## src/rtl/fractal_pkg.sv

```systemverilog
// fractal_pkg: shared frame geometry defaults, mode encoding and
// iteration limits for the fractal rendering pipeline.
package fractal_pkg;

  localparam int X_SIZE_DEF = 640;
  localparam int Y_SIZE_DEF = 480;
  localparam int ITER_W_DEF = 8;
  localparam int MAX_ITER   = (1 << ITER_W_DEF) - 1;

  typedef enum logic {
    MODE_MANDEL = 1'b0,
    MODE_JULIA  = 1'b1
  } mode_e;

endpackage

```

## src/rtl/raster_counter.sv

```systemverilog
// raster_counter: x/y position in raster order with line and frame wrap,
// plus combinational last-column / last-row flags.
module raster_counter
  import fractal_pkg::*;
#(
  parameter int X_SIZE = X_SIZE_DEF,
  parameter int Y_SIZE = Y_SIZE_DEF
) (
  input  logic        clk,
  input  logic        rst,
  input  logic        adv,
  output logic [15:0] x,
  output logic [15:0] y,
  output logic        x_last,
  output logic        y_last
);

  assign x_last = (x == 16'(X_SIZE - 1));
  assign y_last = (y == 16'(Y_SIZE - 1));

  always_ff @(posedge clk or posedge rst) begin
    if (rst) begin
      x <= '0;
      y <= '0;
    end else if (adv) begin
      if (x_last) begin
        x <= '0;
        y <= y_last ? '0 : y + 16'd1;
      end else begin
        x <= x + 16'd1;
      end
    end
  end

endmodule

```

## src/rtl/pixel_dispatcher.sv

```systemverilog
// pixel_dispatcher: hands raster pixels round-robin to N_ENG iteration
// engines and re-serialises their results in raster order.
module pixel_dispatcher
  import fractal_pkg::*;
#(
  parameter int N_ENG  = 4,
  parameter int X_SIZE = X_SIZE_DEF,
  parameter int Y_SIZE = Y_SIZE_DEF,
  parameter int ITER_W = ITER_W_DEF
) (
  input  logic                    aclk,
  input  logic                    areset,
  input  logic                    enable,
  input  logic                    cfg_mode,
  input  logic [N_ENG-1:0]        eng_idle,
  output logic [N_ENG-1:0]        eng_start,
  output logic [15:0]             eng_x,
  output logic [15:0]             eng_y,
  output logic                    eng_mode,
  input  logic [N_ENG-1:0]        eng_done,
  input  logic [N_ENG*ITER_W-1:0] eng_iter,
  output logic [N_ENG-1:0]        eng_ack,
  output logic                    out_valid,
  input  logic                    out_ready,
  output logic [ITER_W-1:0]       out_iter,
  output logic                    out_sof,
  output logic                    out_eol,
  output logic                    frame_done
);

  localparam int PW = $clog2(N_ENG);

  logic [PW-1:0] ip;
  logic [PW-1:0] op;
  logic          issue;
  logic          load;
  logic          accept;
  logic          at_origin;
  logic          out_last;
  mode_e         mode_q;
  logic          ix_last;
  logic          iy_last;
  logic [15:0]   ox;
  logic [15:0]   oy;
  logic          ox_last;
  logic          oy_last;

  function automatic logic [PW-1:0] rr_next(input logic [PW-1:0] p);
    return (p == PW'(N_ENG - 1)) ? '0 : p + 1'b1;
  endfunction

  // Handshakes are gated by reset so every output reads 0 while held.
  assign issue  = enable & eng_idle[ip] & ~areset;
  assign load   = (~out_valid | out_ready) & eng_done[op] & ~areset;
  assign accept = out_valid & out_ready;

  always_comb begin
    eng_start     = '0;
    eng_ack       = '0;
    eng_start[ip] = issue;
    eng_ack[op]   = load;
  end

  // The engine starting (0,0) must already see the new frame's mode.
  assign eng_mode = (issue & at_origin) ? cfg_mode : mode_q;

  raster_counter #(
    .X_SIZE (X_SIZE),
    .Y_SIZE (Y_SIZE)
  ) u_issue_pos (
    .clk    (aclk),
    .rst    (areset),
    .adv    (issue),
    .x      (eng_x),
    .y      (eng_y),
    .x_last (ix_last),
    .y_last (iy_last)
  );

  raster_counter #(
    .X_SIZE (X_SIZE),
    .Y_SIZE (Y_SIZE)
  ) u_out_pos (
    .clk    (aclk),
    .rst    (areset),
    .adv    (load),
    .x      (ox),
    .y      (oy),
    .x_last (ox_last),
    .y_last (oy_last)
  );

  always_ff @(posedge aclk or posedge areset) begin
    if (areset) begin
      ip         <= '0;
      op         <= '0;
      at_origin  <= 1'b1;
      mode_q     <= MODE_MANDEL;
      out_valid  <= 1'b0;
      out_iter   <= '0;
      out_sof    <= 1'b0;
      out_eol    <= 1'b0;
      out_last   <= 1'b0;
      frame_done <= 1'b0;
    end else begin
      frame_done <= accept & out_last;
      if (issue) begin
        ip        <= rr_next(ip);
        at_origin <= ix_last & iy_last;
        if (at_origin) mode_q <= mode_e'(cfg_mode);
      end
      // ox/oy name the pixel being loaded, so flags travel with the beat.
      if (load) begin
        op        <= rr_next(op);
        out_valid <= 1'b1;
        out_iter  <= eng_iter[int'(op)*ITER_W +: ITER_W];
        out_sof   <= (ox == '0) && (oy == '0);
        out_eol   <= ox_last;
        out_last  <= ox_last & oy_last;
      end else if (out_ready) begin
        out_valid <= 1'b0;
      end
    end
  end

endmodule

```

## config.mk

```make
export PLATFORM = asap7
export DESIGN_NAME = pixel_dispatcher
export DESIGN_NICKNAME = d
export VERILOG_FILES = /design/src/rtl/fractal_pkg.sv /design/src/rtl/raster_counter.sv /design/src/rtl/pixel_dispatcher.sv
export SDC_FILE = /design/constraint.sdc
export NUM_CORES = 1
export LEC_CHECK = 0
export BUFFER_PORTS_ARGS = -buffer_cell BUFx4_ASAP7_75t_R
export CORE_ASPECT_RATIO = 1.5
export CORE_MARGIN = 1.5
export CORE_UTILIZATION = 60
export CORNER = TC
export CTS_BUF_LIST = BUFx8_ASAP7_75t_R
export CTS_CLUSTER_DIAMETER = 25
export DETAILED_ROUTE_END_ITERATION = 8
export HOLD_SLACK_MARGIN = 10.0
export PLACE_DENSITY = 0.95
export REMOVE_ABC_BUFFERS = 1
export SYNTH_ARGS = -nofsm -noshare
export SYNTH_HDL_FRONTEND = slang
export SYNTH_SLANG_ARGS = --single-unit
```

## constraint.sdc

```tcl
# times in ps, capacitances in fF
create_clock -name aclk -period 2110 [get_ports aclk]
set_input_delay 422 -clock aclk [delete_from_list [all_inputs] [get_ports aclk]]
set_output_delay 422 -clock aclk [all_outputs]
set_load 2 [all_outputs]
```

==> flow_summary.ini, run 1 <==
[global_routing]
grt_max_degree = 48
overflow = 0
grt_usage_pct = 9.07
grt_pass1_vias = 4828
grt_pass1_wl_um = 2270

[worst_setup_path]
arrival_ps = 776
startpoint = areset
cp_max_fo = 39
critPathLaunchType = input port
end_kind = output port
crit_path_cell_trace = BUFx4 > INVx2 > AND3x1 > AOI22x1 > OR3x1 > AND2x2 > BUFx4
r2r_start = op[1]
path_class = input port to output port
r2r_slack_ps = 1690
critPathMaxStageDelay_ps = 90
reg2reg_to = u_out_pos.y[3]
crit_required_ps = 1688
crit_top_cell = BUFx4
cp_slowest_cell = AOI22x1
r2r_cells = 6

[synthesis]
synth-main-ff-cell = DFFASRHQNx1
synth_top_area_share_pct = 46.0
synth_common_cells = DFFASRHQNx1, INVx1, OR3x1
synth_warnings = 1
synth_area_leaders = DFFASRHQNx1, XNOR2x2, OR3x1, INVx1, OR4x1
async_flop_share_pct = 100
syn_area_um2 = 68.3
ys_seq_elements = 83
synth_cell_types = 28
synth_top_area_cell = DFFASRHQNx1
post-synth-top-count-cell = DFFASRHQNx1
synth_cells = 465
syn_area_per_cell_um2 = 0.147
seq_area_frac_synth_pct = 46.0

[die]
fp.dieH_um = 16.1
die_w_um = 11.7
floorplan.die_area_um2 = 188
core_region_area_um2 = 110
start_util_pct = 61.9
rows = 47
io_pins = 98

[cts]
cts_resized = 0
numClockSinks = 83
cts_tree = done
cts_buffers = 9
cts-root-buf = BUFx8
cts.reportedPaths.clkPinSlew_ps = 16
htree_levels = 3
clock_latency_ps = 55
cts-hold-fix-buffers = 0
post-cts-setup-buffers = 0
clockBufferDepth = 2

[drt]
drt-total-wl_um = 1410
avgViaCountPerCell = 6.85
antenna_left = 0
drt_iter0_drc = 164
wl_m3_um = 783
drc = 0
num_vias = 5052
wl_m4_um = 159
wl_m2_um = 418
wl_per_cell_um = 1.91
firstDrtPassIters = 4

[timing]
slew_headroom_pct = 19.0
fin_crit_sh_pct = 56.8
setup-tns-final_ps = 0
maxSlewViolCount = 0
tightestPinTransition_ps = 259
setup_ws_ps = 912
finalSetupViolCount = 0
fmax_ghz = 0.834
clock_skew_ps = 3.62
fin_crit_ps = 1198
rsz0062_at_grt = false
finalHoldViolCount = 0

[min_path]
hold_path_class = flip-flop to flip-flop
worst_hold_path.endpoint = out_iter[4]
worstHoldStart = out_iter[4]
hold-path-cell-count = 1

[layout]
nFillCells = 494
syn_to_final_growth_pct = 24.9
antennaDiodeCount = 0
fin_nets = 683
drive_above_1_share_pct = 32.5
fin_util_pct = 77.4

[outcome]
outcome = finished clean

[run]
max_cap_viol_count = 0

[placed_design]
hpwl_um = 1070
gp_congestion = 0.536
io_buffer_count = 97
dpl_worst_slack_ps = 918

[pwr]
p_leak_nw = 65.2
power.ir.vdd_worst_v = 0.000870
power_density_nw_per_um2 = 1820
critical path, delay by kind of cell:
| family | cells | cell delay, ps |
|---|---|---|
| buf+inv | 3 | 116 |
| compound gates | 1 | 90 |
| simple gates | 3 | 130 |
cell usage in the layout, fill, tap and decap left out, types with 9 or more instances in the layout:
cell         instances
AND4x1              13
BUFx8                9
OR5x1               20
XOR2x2              18
BUFx4               97
XNOR2x2             29
OAI21x1             19
TIEHIx1             83
NAND2x1             21
OA211x2             23
OR4x1               31
AND2x2              10
INVx1               77
AND3x1              14
DFFASRHQNx1         83
OR3x1               39
cell families after synthesis:
logic type / Yosys count / share of synthesized area [%]
AOI/OAI and AO/OA: 63 / 10.8
xor gates and xnor gates: 47 / 11.0
buffers and inverters: 96 / 7.06
DFF: 83 / 46.0
other: 1 / 0.0640
and+or+nand+nor: 175 / 25.0
metal layers:
metal / vias to the layer above / share of wire [%] / track usage [%]
M7: - / 0 / 0
M6: 0 / 0 / 0
M5: 0 / 3.3 / 2.59
M4: 49 / 11 / 3.83
M3: 380 / 56 / 20.9
M2: 2744 / 30 / 16.5
M1: 1879 / - / -
registers in the layout (all words and copies together) (netlist names):
| signal | flops |
|---|---|
| op | 2 |
| out_sof | 1 |
| out_eol | 1 |
| ip | 2 |
| out_last | 1 |
| u_out_pos.x | 16 |
| u_issue_pos.y | 16 |
| frame_done | 1 |
| u_issue_pos.x | 16 |
| mode_q | 1 |
| out_iter | 8 |
| out_valid | 1 |
| at_origin | 1 |
| u_out_pos.y | 16 |
report_power, final:
| part | total [mW] | switching [mW] | internal, mW |
|---|---|---|---|
| combinational | 0.0629 | 0.0311 | 0.0317 |
| sequential | 0.0608 | 0.0103 | 0.0504 |
| clock | 0.0318 | 0.0163 | 0.0155 |
| total | 0.155 | 0.0577 | 0.0976 |
through the flow:
step                      total power, mW  area [um^2]  hold WS [ps]  instances
after floorplan                     0.107         70.4          54.8        527
after global placement              0.123         83.3          56.4        721
after detailed placement            0.124         83.3          56.7        721
after CTS                           0.156         85.4          56.5        737
after global routing                0.160         85.4          58.3        737
final                               0.155         85.4          56.5        737
worst max path at each step:
stage | end | slack, ps | cells after the start
global route | eng_mode | 898 | 7
global placement | eng_mode | 926 | 7
floorplan | eng_mode | 782 | 5
detailed placement | eng_mode | 918 | 7
finish | eng_mode | 912 | 7
CTS | eng_mode | 917 | 7
area by class of cell:
| type | instances | area [um^2] | share of cell area, % |
|---|---|---|---|
| timing repair buffer | 100 | 10.2 | 11.9 |
| tap | 94 | 2.74 | 3.21 |
| clock inverter | 7 | 0.437 | 0.512 |
| inverter | 76 | 3.34 | 3.91 |
| tie | 83 | 3.63 | 4.25 |
| sequential | 83 | 31.5 | 36.9 |
| clock buffer | 9 | 1.57 | 1.84 |
| multi-input combinational | 285 | 32.0 | 37.5 |
No activity file was read; power rests on OpenSTA's default activity.
==> inputs of run 2 (changes only) <==
--- a/config.mk
+++ b/config.mk
@@ -5,16 +5,17 @@
 export SDC_FILE = /design/constraint.sdc
 export NUM_CORES = 1
 export LEC_CHECK = 0
+export ABC_AREA = 1
 export BUFFER_PORTS_ARGS = -buffer_cell BUFx4_ASAP7_75t_R
 export CORE_ASPECT_RATIO = 1.5
 export CORE_MARGIN = 1.5
-export CORE_UTILIZATION = 60
+export CORE_UTILIZATION = 54
 export CORNER = TC
 export CTS_BUF_LIST = BUFx8_ASAP7_75t_R
 export CTS_CLUSTER_DIAMETER = 25
 export DETAILED_ROUTE_END_ITERATION = 8
 export HOLD_SLACK_MARGIN = 10.0
-export PLACE_DENSITY = 0.95
+export PLACE_DENSITY = 0.92
 export REMOVE_ABC_BUFFERS = 1
 export SYNTH_ARGS = -nofsm -noshare
 export SYNTH_HDL_FRONTEND = slang
==> constraint.sdc (replaced) <==
# times in ps, capacitances in fF
create_clock -name aclk -period 979 [get_ports aclk]
set_input_delay 195.8 -clock aclk [delete_from_list [all_inputs] [get_ports aclk]]
set_output_delay 195.8 -clock aclk [all_outputs]
set_load 2 [all_outputs]
==> run 2 against run 1 <==
- combinational power up 110%
- non-clock buffer count unchanged
- clock skew grew 0.85 ps
- global-route usage down 1.1 points
- count of clock-buffer cells in the layout up 1
==> flow_summary.ini, run 2 <==
[cts]
cts-root-buf = BUFx8
cts_resized = 0
cts_tree = done
post-cts-setup-buffers = 0
clock_latency_ps = 55
cts_buffers = 9
cts-hold-fix-buffers = 0
cts.reportedPaths.clkPinSlew_ps = 19
clockBufferDepth = 2
numClockSinks = 83
htree_levels = 3

[die]
fp.dieH_um = 18.6
die_w_um = 13.4
rows = 57
floorplan.die_area_um2 = 249
io_pins = 98
start_util_pct = 54.9
core_region_area_um2 = 160

[worst_setup_path]
cp_slowest_cell = NAND2x2
crit_top_cell = BUFx4
startpoint = areset
critPathLaunchType = input port
arrival_ps = 517
path_class = input port to output port
critPathMaxStageDelay_ps = 84
crit_path_cell_trace = BUFx4 > INVx2 > NAND2x1 > AOI21x1 > NAND2x2 > NOR2x1 > AND2x2 > BUFx4
end_kind = output port
crit_required_ps = 783
cp_max_fo = 31
r2r_start = op[1]
r2r_slack_ps = 473

[timing]
slew_headroom_pct = 41.1
finalSetupViolCount = 0
maxSlewViolCount = 0
clock_skew_ps = 4.47
fin_crit_sh_pct = 72.8
setup_ws_ps = 267
tightestPinTransition_ps = 189
fin_crit_ps = 712
rsz0062_at_grt = false
fmax_ghz = 1.40
finalHoldViolCount = 0
setup-tns-final_ps = 0

[pwr]
swShare_pct = 39.6
p_seq_share_pct = 36.8
power.ir.vdd_worst_v = 0.00170
intPower_mw = 0.198
power.combinational.fraction_pct = 40.9
p_leak_nw = 84.2
power_density_nw_per_um2 = 3140
p_sw_mw = 0.130
clkPwrFrac_pct = 22.3

[synthesis]
synth_cell_types = 29
synth_common_cells = NOR2x1, DFFASRHQNx1, NAND2x1
synth_area_leaders = DFFASRHQNx1, NOR2x1, NAND2x1, XOR2x2, OAI21x1
synth_cells = 661
synth-main-ff-cell = DFFASRHQNx1
async_flop_share_pct = 100
synth_top_area_cell = DFFASRHQNx1
syn_area_per_cell_um2 = 0.132
post-synth-top-count-cell = NOR2x1
ys_seq_elements = 83
synth_warnings = 1
syn_area_um2 = 87.5
synth_top_area_share_pct = 35.9
seq_area_frac_synth_pct = 35.9

[drt]
avgViaCountPerCell = 6.21
antenna_left = 0
drc = 0
drt_iter0_drc = 63
num_vias = 5878
drt-total-wl_um = 1590
firstDrtPassIters = 3
wl_per_cell_um = 1.68

[placed_design]
hpwl_um = 1250
gp_congestion = 0.536
dp.cells = 930
dpl-instance-area_um2 = 102
io_buffer_count = 97
dpl_worst_slack_ps = 263

[layout]
drive_above_1_share_pct = 25.5
syn_to_final_growth_pct = 19.3
stdcell_count = 946
layout_common_cells = BUFx4, NOR2x1, DFFASRHQNx1, TIEHIx1, NAND2x1
final_common_cell = BUFx4
nFillCells = 871
fin_nets = 873
layout.area.seq_um2 = 31.5
antennaDiodeCount = 0
multi_input_area_um2 = 49.4
fin_area_um2 = 104

[global_routing]
grt_max_degree = 55
grt_usage_pct = 7.97
grt_pass1_wl_um = 2650
overflow = 0
grt_pass1_vias = 5859

[min_path]
worstHoldStart = u_out_pos.x[3]
hold_path_class = flip-flop to flip-flop

[outcome]
outcome = finished clean

[run]
max_cap_viol_count = 0
## run 2: cell type report
type                    count  area share (%)
multi-input cells         460            47.3
tie cells                  83            3.48
repair buffers            100            9.84
clock buffers              10            1.68
well taps                 114            3.18
inverters                  91            4.02
flip-flops and latches     83            30.1
clock inverters             5           0.349
## run 2: cell families after synthesis
logic type      share of synthesized area, %
simple gates                            35.8
other cells                           0.0500
xor+xnor                                8.66
buf+inv                                 7.51
flops                                   35.9
compound gates                          12.0
## run 2: stage by stage
| stage | util, % | hold slack [ps] | power, mW |
|---|---|---|---|
| floorplan | - | 59.4 | 0.220 |
| global placement | 64.0 | 61.8 | 0.254 |
| detailed placement | 64.0 | 63.0 | 0.255 |
| CTS | 65.3 | 62.6 | 0.327 |
| global route | 65.5 | 64.6 | 0.340 |
| finish | 65.5 | 62.9 | 0.328 |
## run 2: critical path: cells and delay by family
family | cells | cell delay (ps)
simple gates | 4 | 192
compound gates | 1 | 21
buf+inv | 3 | 95
## run 2: metal layers
layer  routed length (um)  part of all wire [%]  global-route usage (%)  vias to the layer above
M4                    123                   7.7                    2.38                       52
M5                     49                   3.1                    2.13                        0
M1                      -                     -                       -                     2341
M6                      0                     0                       0                        0
M2                    527                    33                    15.5                     3215
M3                    893                    56                    18.4                      270
M7                      0                     0                       0                        -
## run 2: final timing paths
path                                  endpoint  depth (start not counted)
worst max-delay path              eng_start[3]                          8
worst min-delay path            u_out_pos.x[3]                          1
worst max register to register  u_out_pos.y[3]                          9
worst min register to register  u_out_pos.x[3]                          1
max in group asynchronous            at_origin                          3
min in group asynchronous            out_valid                          2
## run 2: power by group through the flow
| stage | registers, mW | clock network, mW | logic [mW] |
|---|---|---|---|
| final | 0.121 | 0.0731 | 0.134 |
| after global routing | 0.122 | 0.0764 | 0.141 |
| after CTS | 0.121 | 0.0738 | 0.133 |
| after detailed placement | 0.122 | 0 | 0.133 |
| after global placement | 0.122 | 0 | 0.132 |
| after floorplan | 0.119 | 0 | 0.101 |
==> inputs of run 3 (changes only) <==
--- a/config.mk
+++ b/config.mk
@@ -9,13 +9,13 @@
 export BUFFER_PORTS_ARGS = -buffer_cell BUFx4_ASAP7_75t_R
 export CORE_ASPECT_RATIO = 1.5
 export CORE_MARGIN = 1.5
-export CORE_UTILIZATION = 54
+export CORE_UTILIZATION = 60
 export CORNER = TC
 export CTS_BUF_LIST = BUFx8_ASAP7_75t_R
 export CTS_CLUSTER_DIAMETER = 25
 export DETAILED_ROUTE_END_ITERATION = 8
 export HOLD_SLACK_MARGIN = 10.0
-export PLACE_DENSITY = 0.92
+export PLACE_DENSITY = 0.95
 export REMOVE_ABC_BUFFERS = 1
 export SYNTH_ARGS = -nofsm -noshare
 export SYNTH_HDL_FRONTEND = slang
==> constraint.sdc (replaced) <==
# times in ps, capacitances in fF
create_clock -name aclk -period 710 [get_ports aclk]
set_input_delay 142 -clock aclk [delete_from_list [all_inputs] [get_ports aclk]]
set_output_delay 142 -clock aclk [all_outputs]
set_load 2 [all_outputs]
==> run 3 against run 2 <==
- flip-flop and latch count unchanged
- wire length up 0.56%
- combinational power grew 42%
- via count up 2.5%
- worst setup slack got worse by 50 ps
- critical path depth grew 1
- critical path type unchanged
- critical endpoint is now eng_mode
==> flow_summary.ini, run 3 (synthesis gave the netlist of run 2 again) <==
[layout]
fin_area_um2 = 104
drive_above_1_share_pct = 25.5
stdcell_count = 942
fin_nets = 874
layout_common_cells = BUFx4, NOR2x1, DFFASRHQNx1, TIEHIx1, NAND2x1
final_common_cell = BUFx4
fin_util_pct = 72.8
nFillCells = 682
syn_to_final_growth_pct = 19.2
antennaDiodeCount = 0

[timing]
setup_ws_ps = 217
finalSetupViolCount = 0
fin_crit_ps = 493
maxSlewViolCount = 0
fmax_ghz = 2.03
setup-tns-final_ps = 0
slew_headroom_pct = 46.0
clock_skew_ps = 3.83
finalHoldWorstSlack_ps = 62.1
finalHoldViolCount = 0
tightestPinTransition_ps = 173
fin_crit_sh_pct = 69.5
rsz0062_at_grt = false

[placed_design]
dp.cells = 926
io_buffer_count = 97
gp_congestion = 0.537
dpl_worst_slack_ps = 217
dpl-instance-area_um2 = 102
hpwl_um = 1230

[worst_setup_path]
critPathLaunchType = input port
path_class = input port to output port
cp_max_fo = 16
crit_required_ps = 568
critPathTopFamily = simple AND/OR/NAND/NOR gates
arrival_ps = 351
critPathMaxStageDelay_ps = 53
path_buf_inv = 3
crit_path_cell_trace = BUFx4 > INVx2 > NAND2x1 > AOI21x1 > NAND2x2 > NOR2x1 > NOR2x1 > AO21x1 > BUFx4
end_kind = output port
cp_slowest_cell = NAND2x2

[drt]
avgViaCountPerCell = 6.39
drt_iter0_drc = 175
firstDrtPassIters = 2
drc = 0
num_vias = 6024
antenna_left = 0
wl_per_cell_um = 1.70
wl_m4_um = 145
wl_m3_um = 877
wl_m2_um = 539
drt-total-wl_um = 1600

[die]
rows = 54
start_util_pct = 61.1
io_pins = 98
floorplan.die_area_um2 = 229
core_region_area_um2 = 143
die_w_um = 12.9
fp.dieH_um = 17.8

[pwr]
power.ir.vdd_worst_v = 0.00216
intPower_mw = 0.269
p_leak_nw = 84.1
p_total_mw = 0.451
p_seq_share_pct = 35.7
power_density_nw_per_um2 = 4320
swShare_pct = 40.4
clkPwrFrac_pct = 22.3
p_sw_mw = 0.182
power.combinational.fraction_pct = 42.1

[cts]
htree_levels = 3
cts_tree = done
clock_latency_ps = 55
cts.reportedPaths.clkPinSlew_ps = 17
cts-hold-fix-buffers = 0
numClockSinks = 83
cts_resized = 0
cts_buffers = 9
post-cts-setup-buffers = 0
cts-root-buf = BUFx8
clockBufferDepth = 2

[run]
max_cap_viol_count = 0

[outcome]
outcome = finished clean

[global_routing]
grt_pass1_vias = 5706
overflow = 0
grt_max_degree = 84
grt_usage_pct = 8.67
grt_pass1_wl_um = 2660

[min_path]
hold_path_class = flip-flop to flip-flop
==> run 3: cell types whose count changed in the layout (fill, tap and decap cells not counted) <==
cell,delta
BUFx10,-1
BUFx3,+1
BUFx6f,+1
BUFx8,-1
INVx1,+1
INVx3,-1
INVx5,+1
INVx6,+1
==> run 3: final cells by class <==
class | instances | area (um^2) | area share (%)
multi-input combinational | 460 | 49.4 | 47.4
sequential | 83 | 31.5 | 30.2
timing repair buffer | 101 | 10.3 | 9.88
inverter | 91 | 4.20 | 4.03
tie | 83 | 3.63 | 3.48
tap | 108 | 3.15 | 3.02
clock buffer | 9 | 1.57 | 1.51
clock inverter | 7 | 0.554 | 0.531
==> run 3: worst paths after layout <==
kind	from	to	slack, ps	cells after the start
worst max-delay path	areset	eng_mode	217	9
worst min-delay path	u_out_pos.x[12]	u_out_pos.x[12]	62	1
worst max register to register	op[0]	u_out_pos.y[1]	274	8
worst min register to register	u_out_pos.x[12]	u_out_pos.x[12]	62	1
max in group asynchronous	areset	at_origin	498	3
min in group asynchronous	areset	out_valid	136	3
==> run 3: metal layers <==
metal | vias up | track usage (%) | share of wire [%]
M1 | 2344 | - | -
M2 | 3322 | 17.8 | 34
M3 | 293 | 19.2 | 55
M4 | 63 | 2.85 | 9.0
M5 | 2 | 2.12 | 2.5
M6 | 0 | 0 | 0
M7 | - | 0 | 0
==> run 3: power groups by stage <==
stage	sequential, mW	clock (mW)	combinational, mW
6_report	0.161	0.100	0.190
5_1_grt	0.163	0.105	0.199
4_1_cts	0.161	0.101	0.190
3_5_place_dp	0.163	0	0.190
3_3_place_gp	0.163	0	0.188
2_1_floorplan	0.165	0	0.139
